File: config.mk
export PLATFORM = ihp-sg13g2
export DESIGN_NAME = keyboard_event_queue_flat
export DESIGN_NICKNAME = d
export VERILOG_FILES = /design/src/rtl/keyboard_event_queue_if.sv /design/src/rtl/keyboard_event_queue.sv /design/src/flat_wrapper.sv
export SDC_FILE = /design/constraint.sdc
export NUM_CORES = 1
export LEC_CHECK = 0
export BUFFER_PORTS_ARGS = -buffer_cell sg13g2_buf_2
export CAP_MARGIN = 30
export CORE_MARGIN = 22
export CORE_UTILIZATION = 55
export CTS_BUF_LIST = sg13g2_buf_4 sg13g2_buf_8 sg13g2_buf_16
export CTS_CLUSTER_DIAMETER = 60
export CTS_CLUSTER_SIZE = 4
export DETAILED_ROUTE_END_ITERATION = 7
export GPL_TIMING_DRIVEN = 0
export PLACE_DENSITY = 0.78
export SLEW_MARGIN = 20
export SYNTH_ARGS = -nofsm -noshare
export SYNTH_HDL_FRONTEND = slang
export SYNTH_SLANG_ARGS = --single-unit
File: constraint.sdc
create_clock -name clk -period 1 [get_ports clk]
set_input_delay 0.15 -clock clk [delete_from_list [all_inputs] [get_ports clk]]
set_output_delay 0.15 -clock clk [all_outputs]
set_load 0.05 [all_outputs]
File: src/rtl/keyboard_event_queue_if.sv
// Key-event stream from the scancode queue to the CPU side.
// [9] break, [8] extended, [7:0] scancode.
interface keyboard_event_queue_if;
  logic [9:0] ev_data;
  logic       ev_valid;
  logic       ev_ready;

  modport master (output ev_data, output ev_valid, input ev_ready);
  modport slave  (input ev_data, input ev_valid, output ev_ready);
endinterface

File: src/rtl/keyboard_event_queue.sv
// Folds PS/2 set-2 E0/F0 prefixes into single key events and queues them in a
// first-word-fall-through FIFO. Stale prefixes are dropped after TIMEOUT cycles.
module keyboard_event_queue #(
  parameter int unsigned DEPTH   = 8,
  parameter int unsigned TIMEOUT = 100000
) (
  input  logic                      clk,
  input  logic                      rst_n,
  input  logic [7:0]                kb_data,
  input  logic                      kb_valid,
  keyboard_event_queue_if.master    ev,
  output logic [$clog2(DEPTH):0]    ev_count,
  output logic                      overflow,
  input  logic                      clr_ovf
);

  localparam int unsigned AW = $clog2(DEPTH);
  localparam int unsigned TW = $clog2(TIMEOUT + 1);
  localparam logic [AW:0]   FullCnt = (AW + 1)'(DEPTH);
  localparam logic [TW-1:0] TmoLast = TW'(TIMEOUT - 1);

  typedef enum logic [1:0] {StIdle, StExt, StBrk, StExtBrk} state_e;

  logic          s1_q, s2_q, prev_q;
  logic          strobe;
  state_e        state_q, state_d;
  logic [TW-1:0] tmo_q, tmo_d;
  logic          push;
  logic [9:0]    push_data;
  logic [9:0]    mem_q [DEPTH];
  logic [AW-1:0] wptr_q, wptr_d, rptr_q, rptr_d;
  logic [AW:0]   count_q, count_d;
  logic          ovf_q, ovf_d;
  logic          empty, full, pop, wr_en;
  logic          is_e0, is_f0;

  // kb_valid crosses from the ps2_clk domain; kb_data is held, so it is used unsynchronized.
  assign strobe = s2_q & ~prev_q;
  assign is_e0  = (kb_data == 8'hE0);
  assign is_f0  = (kb_data == 8'hF0);

  always_comb begin
    state_d   = state_q;
    tmo_d     = tmo_q;
    push      = 1'b0;
    push_data = '0;
    if (strobe) begin
      tmo_d = '0;
      unique case (state_q)
        StIdle: begin
          if (is_e0)      state_d = StExt;
          else if (is_f0) state_d = StBrk;
          else begin
            push      = 1'b1;
            push_data = {2'b00, kb_data};
          end
        end
        StExt: begin
          if (is_f0)      state_d = StExtBrk;
          else if (is_e0) state_d = StExt;
          else begin
            push      = 1'b1;
            push_data = {2'b01, kb_data};
            state_d   = StIdle;
          end
        end
        StBrk: begin
          if (is_e0)      state_d = StExt;
          else if (is_f0) state_d = StBrk;
          else begin
            push      = 1'b1;
            push_data = {2'b10, kb_data};
            state_d   = StIdle;
          end
        end
        StExtBrk: begin
          if (is_e0)      state_d = StExt;
          else if (is_f0) state_d = StExtBrk;
          else begin
            push      = 1'b1;
            push_data = {2'b11, kb_data};
            state_d   = StIdle;
          end
        end
      endcase
    end else if (state_q == StIdle) begin
      tmo_d = '0;
    end else if (tmo_q == TmoLast) begin
      state_d = StIdle;
      tmo_d   = '0;
    end else begin
      tmo_d = tmo_q + 1'b1;
    end
  end

  assign empty = (count_q == '0);
  assign full  = (count_q == FullCnt);
  assign pop   = ~empty & ev.ev_ready;
  // A full FIFO still accepts a push when the head leaves in the same cycle.
  assign wr_en = push & (~full | pop);

  always_comb begin
    wptr_d  = wptr_q + AW'(wr_en);
    rptr_d  = rptr_q + AW'(pop);
    count_d = count_q + (AW + 1)'(wr_en) - (AW + 1)'(pop);
    ovf_d   = clr_ovf ? 1'b0 : ovf_q;
    if (push & full & ~pop) ovf_d = 1'b1;
  end

  assign ev.ev_valid = ~empty;
  assign ev.ev_data  = empty ? '0 : mem_q[rptr_q];
  assign ev_count    = count_q;
  assign overflow    = ovf_q;

  always_ff @(posedge clk) begin
    if (wr_en) mem_q[wptr_q] <= push_data;
  end

  always_ff @(posedge clk or negedge rst_n) begin
    if (!rst_n) begin
      s1_q    <= 1'b0;
      s2_q    <= 1'b0;
      prev_q  <= 1'b0;
      state_q <= StIdle;
      tmo_q   <= '0;
      wptr_q  <= '0;
      rptr_q  <= '0;
      count_q <= '0;
      ovf_q   <= 1'b0;
    end else begin
      s1_q    <= kb_valid;
      s2_q    <= s1_q;
      prev_q  <= s2_q;
      state_q <= state_d;
      tmo_q   <= tmo_d;
      wptr_q  <= wptr_d;
      rptr_q  <= rptr_d;
      count_q <= count_d;
      ovf_q   <= ovf_d;
    end
  end

endmodule

File: src/flat_wrapper.sv
// flat-port wrapper written by rule: the top's interface ports become plain ports
module keyboard_event_queue_flat 
#(
  parameter int unsigned DEPTH   = 8,
  parameter int unsigned TIMEOUT = 100000
)
  (clk, rst_n, kb_data, kb_valid, ev_count, overflow, clr_ovf, ev_ev_data, ev_ev_valid, ev_ev_ready);
  keyboard_event_queue_if ev_i ();
  input  logic clk;
  input  logic rst_n;
  input  logic [7:0] kb_data;
  input  logic kb_valid;
  output logic [$clog2(DEPTH):0] ev_count;
  output logic overflow;
  input  logic clr_ovf;
  output wire logic [$bits(ev_i.ev_data)-1:0] ev_ev_data;
  output wire logic [$bits(ev_i.ev_valid)-1:0] ev_ev_valid;
  input wire logic [$bits(ev_i.ev_ready)-1:0] ev_ev_ready;
  assign ev_ev_data = ev_i.ev_data;
  assign ev_ev_valid = ev_i.ev_valid;
  assign ev_i.ev_ready = ev_ev_ready;
  keyboard_event_queue #(.DEPTH(DEPTH), .TIMEOUT(TIMEOUT)) u_core (.clk(clk), .rst_n(rst_n), .kb_data(kb_data), .kb_valid(kb_valid), .ev(ev_i), .ev_count(ev_count), .overflow(overflow), .clr_ovf(clr_ovf));
endmodule
* After elaboration in Yosys (flattened, before gate mapping)
Memories as Yosys holds them, arrays and structs flattened.
Cells that the tools add are included.
** Word-level totals
- Memories :: 1
- Memory bits (writable) :: 80
- Input bits :: 13
- Output and inout bits :: 16
- Register bits :: 33
** Memories
- u_core.mem_q :: words 8, width 10, rd ports 1, clocked after memory_dff 0, write ports 1, RTL line keyboard_event_queue.sv:30 : logic [9:0] mem_q [DEPTH];
** Cells by class
- Muxes and demuxes :: 36
- Equality and inequality tests :: 9
- Add/subtract/negate cells :: 5
- Reduce and logical (&&, ||, !) cells :: 6
- Bitwise gates (word level) :: 10
** Operator list (number)
- $mux 10 :: 8
- $mux 17 :: 3
- $pmux 10 s4 :: 1
- $mux 2 :: 10
- $add 17x1->17 const B :: 1
- $eq 17x17->1 const B :: 1
- $eq 8x8->1 const B :: 2
- $mux 1 :: 10
- $mux 9 :: 1
- $mux 8 :: 1
- $pmux 2 s4 :: 1
- $add 3x1->3 :: 2
- $and 1x1->1 :: 5
- $add 4x1->4 :: 1
- $eq 2x2->1 const B :: 2
- $eq 4x4->1 const B :: 1
- $logic_not 4->1 :: 1
- $not 1->1 :: 4
- $reduce_bool 2->1 :: 2
- $sub 4x1->4 :: 1
- $ne 3x1->1 const B :: 1
- $reduce_and 3->1 :: 1
- $reduce_or 3->1 :: 1
- $eq 2x1->1 const B :: 1
- 4 further kinds :: 4

* Longest topological paths before layout
Gate-level depths: netlist of run 1.
- Depth after elaboration :: 8
- Gate-level depth with buffers :: 7
- Mapped depth without buffers :: 4

* Worst setup path after synthesis of run 1
No wires, ideal clock.
- Path type :: register to register
- Start point :: register u_core.count_q[0] (netlist: u_core.ev_count[0])
- End point :: memory u_core.mem_q[0][4]
- Setup slack :: -0.262 ns
- Arrival :: 1.140 ns
- Required time :: 0.878 ns
- Period minus slack after synthesis :: 1.262 ns
- Cell stages (with the launch flop) :: 8
- Cell sequence :: dfrbpq_1 > buf_8 > nor2_2 > and3_1 > buf_4 > nor4_1 > buf_4 > mux2_1
** Between the ends
- Longest elaborated chain between the ends :: 7
- Elaborated cells on any way between the ends :: 9
- Those cells by class :: 1 x eq/ne; 2 x mux; 5 x bitwise; 1 x reduce/logical
** RTL lines
- start, declared :: RTL line keyboard_event_queue.sv:32 : logic [AW:0] count_q, count_d;
- start signal, assigned :: RTL line keyboard_event_queue.sv:138 : count_q <= count_d;
- $logic_not 4->1 :: RTL line keyboard_event_queue.sv:96 : assign empty = (count_q == '0);
- $not 1->1 :: RTL line keyboard_event_queue.sv:98 : assign pop = ~empty & ev.ev_ready;
- $and 1x1->1 :: RTL line keyboard_event_queue.sv:98
- $or 1x1->1 * :: RTL line keyboard_event_queue.sv:100 : assign wr_en = push & (~full | pop);
- $and 1x1->1 * :: RTL line keyboard_event_queue.sv:100
- $mux 1 * :: RTL line keyboard_event_queue.sv:116 : if (wr_en) mem_q[wptr_q] <= push_data;
- $mux 1 (not written as such) * :: RTL line keyboard_event_queue.sv:116
- end, declared :: RTL line keyboard_event_queue.sv:30
Every way passes the cells marked *; elsewhere a longest branch is shown, timed or not.

* Worst setup path after layout of run 1
- Start point :: register u_core.rptr_q[2]
- End point :: output port ev_ev_data[9]
** Between the ends
- Longest elaborated chain between the ends :: 2
** RTL lines
- start, declared :: RTL line keyboard_event_queue.sv:31 : logic [AW-1:0] wptr_q, wptr_d, rptr_q, rptr_d;
- start signal, assigned :: RTL line keyboard_event_queue.sv:137 : rptr_q <= rptr_d;
- $mem_v2 8x10
- $mux 10 :: RTL line keyboard_event_queue.sv:111 : assign ev.ev_data = empty ? '0 : mem_q[rptr_q];
- end, declared :: RTL line flat_wrapper.sv:16 : output wire logic [$bits(ev_i.ev_data)-1:0] ev_ev_data;
Every way passes these cells.

==> flow_metrics.env, run 1 <==
export IMPL_reported_max_cap_violation_count=0
export IMPL_grt_pass1_wl_mm=36.1
export IMPL_sequentialPowerShare_pct=42.4
export IMPL_cts_made_buffers=49
export IMPL_place_area_um2=11400
export IMPL_first_global_vias=4624
export IMPL_tritoncts="done"
export IMPL_nWellTaps=0
export IMPL_timing_critical_path_slowest_stage_cell="sg13g2_dfrbpq_2"
export IMPL_finalNetCount=716
export IMPL_dr_wl_metal4_mm=3.14
export IMPL_power_density_nw_per_um2=1370
export IMPL_clock_sinks=113
export IMPL_route_vias_total=4943
export IMPL_hold_viol_final=0
export IMPL_summed_instance_area_of_the_synthesized_netlist_um2=10200
export IMPL_buffer_ports_inserted=27
export IMPL_violations_in_the_final_reports="max-fanout violations, negative setup slack"
export IMPL_leakage_nw=373
export IMPL_regToRegStartpoint="u_core.ev_count[0]$_DFF_PN0_"
export IMPL_cp_end_kind="primary output"
export IMPL_wl_metal2_mm=15.0
export IMPL_total_iterations_of_the_first_detailed_routing_run=4
export IMPL_synthTopCellsByCount="sg13g2_dfrbpq_1 (113), sg13g2_mux2_1 (81), sg13g2_nand2_1 (23)"
export IMPL_metal3_routed_wl_mm=10.2
export IMPL_number_of_antenna_violations_at_the_first_check_in_global_routing=0
export IMPL_syn_mean_instance_area_um2=23.2
export IMPL_timing_final_ws_setup_ps=-665
export IMPL_hold_path_endpoint="u_core.s1_q$_DFF_PN0_"
export IMPL_timing_setup_critical_path_class="flip-flop to primary output"
export IMPL_syn_instance_count=441
export IMPL_postRouteWirelength_mm=28.3
export IMPL_r2r_worst_path_cells=10
export IMPL_clock_power_share_pct=26.6
export IMPL_outcome="finished, violations left"
export IMPL_period_share_pct=167
export IMPL_area_growth_syn_to_layout_pct=46.7
export IMPL_coreArea_um2=18000
export IMPL_worstPathRequired_ps=850
export IMPL_finalWorstPathRequiredPeriod_ps=1670
export IMPL_drt_first_iter_violations=437
export IMPL_die_width_um=180
export IMPL_design_area_um2=15000
export IMPL_synth_top_cells_by_area="sg13g2_dfrbpq_1 (54%), sg13g2_mux2_1 (14%), sg13g2_mux4_1 (7.4%), sg13g2_buf_4 (2.3%), sg13g2_buf_8 (2.1%)"
export IMPL_clockBufferDepth=3
export IMPL_timing_critical_path_cells="buf_8 > buf_1 > buf_8 > mux4_1 > nand2_2 > a21oi_2 > buf_8"
export IMPL_worstHoldPathType="primary input to flip-flop"
export IMPL_synth_ff_type="sg13g2_dfrbpq_1"
export IMPL_synth_seq_area_share_pct=54.1
export IMPL_gp_routability_congestion=0.474
export IMPL_critical_path_startpoint_type="flip-flop"
export IMPL_critical_path_top_delay_family="buffers and inverters"
export IMPL_antenna_cells=0
export IMPL_multi_input_comb_area_um2=4350
export IMPL_critPathMaxFanout=3
export IMPL_netSwitchingPower_mw=5.09
export IMPL_worst_vdd_rail_ir_drop_v=0.00925
export IMPL_largest_area_contributor_in_the_netlist="sg13g2_dfrbpq_1"
export IMPL_chipHeight_um=180
export IMPL_vias_per_cell=6.90
export IMPL_routedWlPerCell_um=39.5
export IMPL_switching_share_pct=24.7
export IMPL_grt_ovfl_total=0
export IMPL_synthMostInstantiatedCell="sg13g2_dfrbpq_1"
export IMPL_root_buffer="sg13g2_buf_4"
export IMPL_worstMarginPinSlew_ps=343
export IMPL_pwr_share_comb_pct=31.0
export IMPL_largest_net_degree_at_the_start_of_global_routing=17
export IMPL_timing_hold_worst_start="kb_valid"
export IMPL_slowest_delay_ps=220
export IMPL_final_fill_count=481
export IMPL_drv_fanout=1
export IMPL_clk_transition_reported_paths_ps=40
export IMPL_power_internal_mw=15.5
export IMPL_synth_yosys_warnings=1
export IMPL_post_synth_top_area_fraction_pct=54.1
export IMPL_htree_levels=5
export IMPL_worst_hold_path_num_cells=2
export IMPL_cp_buffers_inverters=4
export IMPL_worstSkewPairLatency_ps=570
export IMPL_yosys_register_bits=113
export IMPL_hpwl_mm=12.8
export IMPL_netlist_cell_type_count=36
export IMPL_fmaxAchievable_ghz=0.600
export IMPL_drt_drc_violations_left=0
export IMPL_std_cell_rows=35
export IMPL_final_layout_size_suffix_gt1_share_pct=34.2
export IMPL_drtAntennaViolNets=0
export IMPL_finalMaxSlewViolations=0
export IMPL_worst_r2r_setup_slack_ps=-400
export IMPL_initial_core_util_pct=56.8
export IMPL_critPathMostFrequentCell="sg13g2_buf_8"
export IMPL_ioPinCount=29
export IMPL_worst_r2r_endpoint="u_core.mem_q[3][9]$_DFFE_PP_"
export IMPL_cp_arrival_ps=1520
export IMPL_worst_slew_margin_rel_pct=86.3
export IMPL_dpl_worst_slack_ps=-753
export IMPL_gr_usage_all_layers_pct=9.97
export IMPL_area_sequential_um2=5560
export IMPL_finClkSkew_ps=18.8
export IMPL_setup_repair_after_global_routing_missed_its_margin="true"
export IMPL_die_ar_um2=32600
export IMPL_total_setup_violations_reported_at_the_end_of_the_flow=124
[per-layer routing]
| metal | vias to the layer above | GRT usage [%] | part of all wire (%) |
|---|---|---|---|
| Metal5 | - | 0 | 0.19 |
| Metal3 | 373 | 13.0 | 36 |
| Metal1 | 2145 | - | - |
| Metal4 | 6 | 1.03 | 11 |
| Metal2 | 2419 | 27.8 | 53 |
[area by class of cell]
type | instances | share of cell area (%)
Multi-Input combinational cell | 278 | 29.0
Tie cell | 80 | 3.87
Sequential cell | 113 | 37.0
Clock inverter | 15 | 0.544
Inverter | 7 | 0.350
Timing Repair Buffer | 137 | 16.7
Clock buffer | 49 | 8.02
Buffer | 37 | 4.51
[worst max-delay path by stage]
stage | start | end | slack (ps) | depth (start not counted)
after global routing | u_core.rptr_q[2]$_DFF_PN0_ | ev_ev_data[9] | -740 | 7
after global placement | kb_data[0] | u_core.mem_q[6][5]$_DFFE_PP_ | -210 | 6
after CTS | u_core.rptr_q[2]$_DFF_PN0_ | ev_ev_data[5] | -620 | 6
after detailed placement | u_core.s2_q$_DFF_PN0_ | u_core.mem_q[3][9]$_DFFE_PP_ | -750 | 8
after floorplan | u_core.ev_count[0]$_DFF_PN0_ | u_core.mem_q[3][4]$_DFFE_PP_ | -100 | 7
final | u_core.rptr_q[2]$_DFF_PN0_ | ev_ev_data[9] | -670 | 7
[logic make-up after synthesis]
logic type | after synthesis | synth area share [%]
compound gates | 28 | 2.59
xor+xnor | 19 | 2.69
buf+inv | 49 | 6.08
flops | 113 | 54.1
mux | 103 | 22.2
other cells | 1 | 0.0709
simple gates | 128 | 12.3
[registers in the layout (all words and copies together) (netlist names)]
| signal | flops |
|---|---|
| u_core.wptr_q | 3 |
| u_core.s1_q | 1 |
| u_core.mem_q | 80 |
| u_core.overflow | 1 |
| u_core.rptr_q | 3 |
| u_core.ev_count | 4 |
| u_core.s2_q | 1 |
| u_core.prev_q | 1 |
| u_core.tmo_q | 17 |
| u_core.state_q | 2 |
[repair_timing]
action,in CTS,in global routing
gates cloned,0,0
resized for setup,149,66
hold buffers,13,5
setup endpoints to repair,121,126
hold endpoints to repair,68,30
pin swaps,22,30
setup buffers,54,28
[power groups by stage]
stage	logic (mW)	registers [mW]	clock network, mW
global route	6.61	8.79	5.71
detailed placement	4.33	8.59	0
global placement	4.14	8.53	0
CTS	5.58	8.59	5.31
finish	6.39	8.72	5.48
floorplan	3.32	8.51	0
[per-stage QoR]
step	setup TNS, ps	total power, mW	utilization (%)	hold WS, ps	instances
final	-38210	20.6	83.3	82.5	716
after global routing	-42000	21.1	83.3	47.2	716
after CTS	-23290	19.5	79.9	51.3	693
after detailed placement	-45010	12.9	63.0	191	571
after global placement	-15120	12.7	62.1	185	547
after floorplan	-5660	11.8	-	182	520
[cell usage in the layout, fill, tap and decap left out, types with 12 or more instances in the layout]
master,Yosys,final
sg13g2_nand2_1,23,12
sg13g2_tiehi,1,80
sg13g2_inv_1,6,20
sg13g2_buf_4,16,44
sg13g2_mux2_1,81,81
sg13g2_dlygate4sd3_1,0,14
sg13g2_nand2b_1,14,13
sg13g2_xnor2_1,13,13
sg13g2_buf_8,9,60
sg13g2_buf_2,8,31
sg13g2_dfrbpq_1,113,102
sg13g2_buf_1,9,40
sg13g2_mux4_1,20,20
sg13g2_a21oi_2,1,15
sg13g2_buf_16,0,34
Note: power is estimated with default switching activity, not from simulation.
==> run 2: changes to the inputs <==
--- a/config.mk
+++ b/config.mk
@@ -16,3 +16,3 @@
 export GPL_TIMING_DRIVEN = 0
-export PLACE_DENSITY = 0.78
+export PLACE_DENSITY = 0.74
 export SLEW_MARGIN = 20
==> constraint.sdc (replaced) <==
create_clock -name clk -period 1.4 [get_ports clk]
set_input_delay 0.28 -clock clk [delete_from_list [all_inputs] [get_ports clk]]
set_output_delay 0.28 -clock clk [all_outputs]
set_load 0.05 [all_outputs]
==> flow_metrics.env, run 2 (same netlist as run 1, synthesis figures left out) <==
export IMPL_cp_arrival_ps=1430
export IMPL_vias_per_cell=6.25
export IMPL_hpwl_mm=13.4
export IMPL_grt_ovfl_total=0
export IMPL_clockBufferDepth=3
export IMPL_switching_share_pct=22.9
export IMPL_worst_r2r_endpoint="u_core.mem_q[0][4]$_DFFE_PP_"
export IMPL_dpl_worst_slack_ps=-458
export IMPL_gp_routability_congestion=0.471
export IMPL_std_cell_rows=35
export IMPL_worstMarginPinSlew_ps=328
export IMPL_root_buffer="sg13g2_buf_4"
export IMPL_drt_first_iter_violations=228
export IMPL_clock_sinks=113
export IMPL_r2r_worst_path_cells=9
export IMPL_fmaxAchievable_ghz=0.583
export IMPL_setup_repair_after_global_routing_missed_its_margin="true"
export IMPL_cp_end_kind="primary output"
export IMPL_worstPathRequired_ps=1120
export IMPL_finClkSkew_ps=10.9
export IMPL_period_share_pct=122
export IMPL_worst_r2r_setup_slack_ps=40
export IMPL_drv_fanout=1
export IMPL_design_area_um2=13300
export IMPL_first_global_vias=4150
export IMPL_timing_hold_worst_start="kb_data[6]"
export IMPL_timing_final_ws_setup_ps=-315
export IMPL_worstSkewPairLatency_ps=550
export IMPL_registers_top_by_ff_count="u_core.mem_q"
export IMPL_utilization_pct=73.8
export IMPL_clock_power_share_pct=27.9
export IMPL_fin_setup_tns_ps=-3100
export IMPL_dr_wl_metal4_um=756
export IMPL_largest_net_degree_at_the_start_of_global_routing=17
export IMPL_reported_max_cap_violation_count=0
export IMPL_critPathMaxFanout=8
export IMPL_final_layout_size_suffix_gt1_share_pct=25.5
export IMPL_chipHeight_um=180
export IMPL_power_density_nw_per_um2=1030
export IMPL_route_vias_total=4101
export IMPL_total_iterations_of_the_first_detailed_routing_run=4
export IMPL_pwr_share_comb_pct=27.4
export IMPL_htree_levels=5
export IMPL_place_area_um2=11200
export IMPL_netSwitchingPower_mw=3.14
export IMPL_final_layout_worst_hold_slack_ps=57.8
export IMPL_most_common_layout_cells="sg13g2_dfrbpq_1 (107), sg13g2_mux2_1 (81), sg13g2_tiehi (80)"
export IMPL_metal3_routed_wl_mm=7.53
export IMPL_timing_critical_path_cells="buf_8 > buf_16 > mux4_1 > nand2b_1 > a21oi_1 > buf_4"
export IMPL_initial_core_util_pct=56.8
export IMPL_leakage_nw=420
export IMPL_finalMaxSlewViolations=0
export IMPL_coreArea_um2=18000
export IMPL_worst_slew_margin_rel_pct=86.9
export IMPL_gr_usage_all_layers_pct=8.06
export IMPL_outcome="finished, violations left"
export IMPL_layout_commonest_cell="sg13g2_dfrbpq_1"
export IMPL_die_ar_um2=32600
export IMPL_number_of_antenna_violations_at_the_first_check_in_global_routing=0
export IMPL_slowest_delay_ps=210
export IMPL_buffer_ports_inserted=27
export IMPL_tritoncts="done"
export IMPL_postRouteWirelength_mm=19.9
export IMPL_power_internal_mw=10.6
export IMPL_antenna_cells=0
export IMPL_finalNetCount=656
export IMPL_nWellTaps=0
export IMPL_regToRegStartpoint="u_core.ev_count[1]$_DFF_PN0_"
export IMPL_finalWorstPathRequiredPeriod_ps=1710
export IMPL_drt_drc_violations_left=0
export IMPL_die_width_um=180
export IMPL_timing_setup_critical_path_class="flip-flop to primary output"
export IMPL_total_setup_violations_reported_at_the_end_of_the_flow=11
export IMPL_violations_in_the_final_reports="max-fanout violations, negative setup slack"
export IMPL_grt_pass1_wl_mm=30.0
export IMPL_hold_viol_final=0
export IMPL_sequentialPowerShare_pct=44.8
export IMPL_final_fill_count=678
export IMPL_cts_made_buffers=49
export IMPL_largest_register_ffs=80
export IMPL_worst_vdd_rail_ir_drop_v=0.0106
export IMPL_critical_path_startpoint_type="flip-flop"
export IMPL_worstHoldPathType="primary input to flip-flop"
export IMPL_timing_critical_path_slowest_stage_cell="sg13g2_dfrbpq_2"
export IMPL_clk_transition_reported_paths_ps=40
export IMPL_routedWlPerCell_um=30.3
export IMPL_worst_setup_path_startpoint="u_core.rptr_q[2]$_DFF_PN0_"
export IMPL_hold_path_endpoint="u_core.state_q[1]$_DFFE_PN0P_"
export IMPL_area_growth_syn_to_layout_pct=30.0
export IMPL_worst_hold_path_num_cells=5
export IMPL_drtAntennaViolNets=0
export IMPL_ioPinCount=29
export IMPL_wl_metal2_mm=11.6
## run 2: cell count changes in the layout (fill, tap and decap cells not counted), moves of 6 or more
cell	previous run	this run
sg13g2_nor2_2	10	2
sg13g2_buf_8	60	28
sg13g2_buf_1	40	30
sg13g2_nor3_2	10	2
sg13g2_nor3_1	3	11
sg13g2_buf_4	44	57
sg13g2_nor2_1	7	15
sg13g2_buf_16	34	20
sg13g2_buf_2	31	25
sg13g2_dlygate4sd3_1	14	3
## run 2: power groups by stage
stage | sequential [mW] | combinational [mW] | clock (mW)
2_1_floorplan | 6.07 | 2.26 | 0
3_3_place_gp | 6.08 | 2.82 | 0
3_5_place_dp | 6.13 | 2.98 | 0
4_1_cts | 6.13 | 3.48 | 3.79
5_1_grt | 6.20 | 3.95 | 4.00
6_report | 6.13 | 3.75 | 3.82
## run 2: worst max-delay path, delay by kind of cell, from the launching register on
kind	cells	cell delay, ps
muxes	1	200
and+or+nand+nor	1	70
buffers and inverters	3	310
AOI/OAI and AO/OA	1	90
DFF	1	210
## run 2: layer usage
metal | vias to the layer above | GRT usage [%] | share of wire (%)
Metal1 | 2025 | - | -
Metal2 | 1951 | 22.2 | 58
Metal3 | 123 | 11.2 | 38
Metal4 | 2 | 0.0822 | 3.8
Metal5 | - | 0 | 0.065
## run 2: area by class of cell
type	instances	area (um^2)	share of cell area, %
tie	80	581	4.36
multi-input combinational	278	4160	31.2
clock inverter	15	81.6	0.613
inverter	7	52.6	0.395
sequential	113	5550	41.7
clock buffer	49	1200	9.05
timing repair buffer	77	1110	8.34
buffer	37	573	4.31
## run 2: stage by stage
step	std cells	total power [mW]
detailed placement	571	9.11
CTS	645	13.4
global placement	547	8.90
finish	656	13.7
floorplan	520	8.32
global route	656	14.2
## run 2: repair_timing
item / 4_1_cts / 5_1_grt
gates resized for setup: 78 / 31
setup endpoints to repair: 75 / 71
pin swaps: 5 / 9
endpoints found under the hold margin: 3 / 0
setup buffers: 9 / 14
hold buffers: 3 / 0
## run 2: worst max path at each step
stage                                         endpoint  slack [ps]  cells after the start
after floorplan                          ev_ev_data[0]          50                      5
after global placement                   ev_ev_data[5]         -90                      6
after detailed placement  u_core.mem_q[7][2]$_DFFE_PP_        -460                      9
after CTS                                ev_ev_data[5]        -350                      6
after global routing                     ev_ev_data[6]        -420                      6
final                                    ev_ev_data[3]        -310                      6
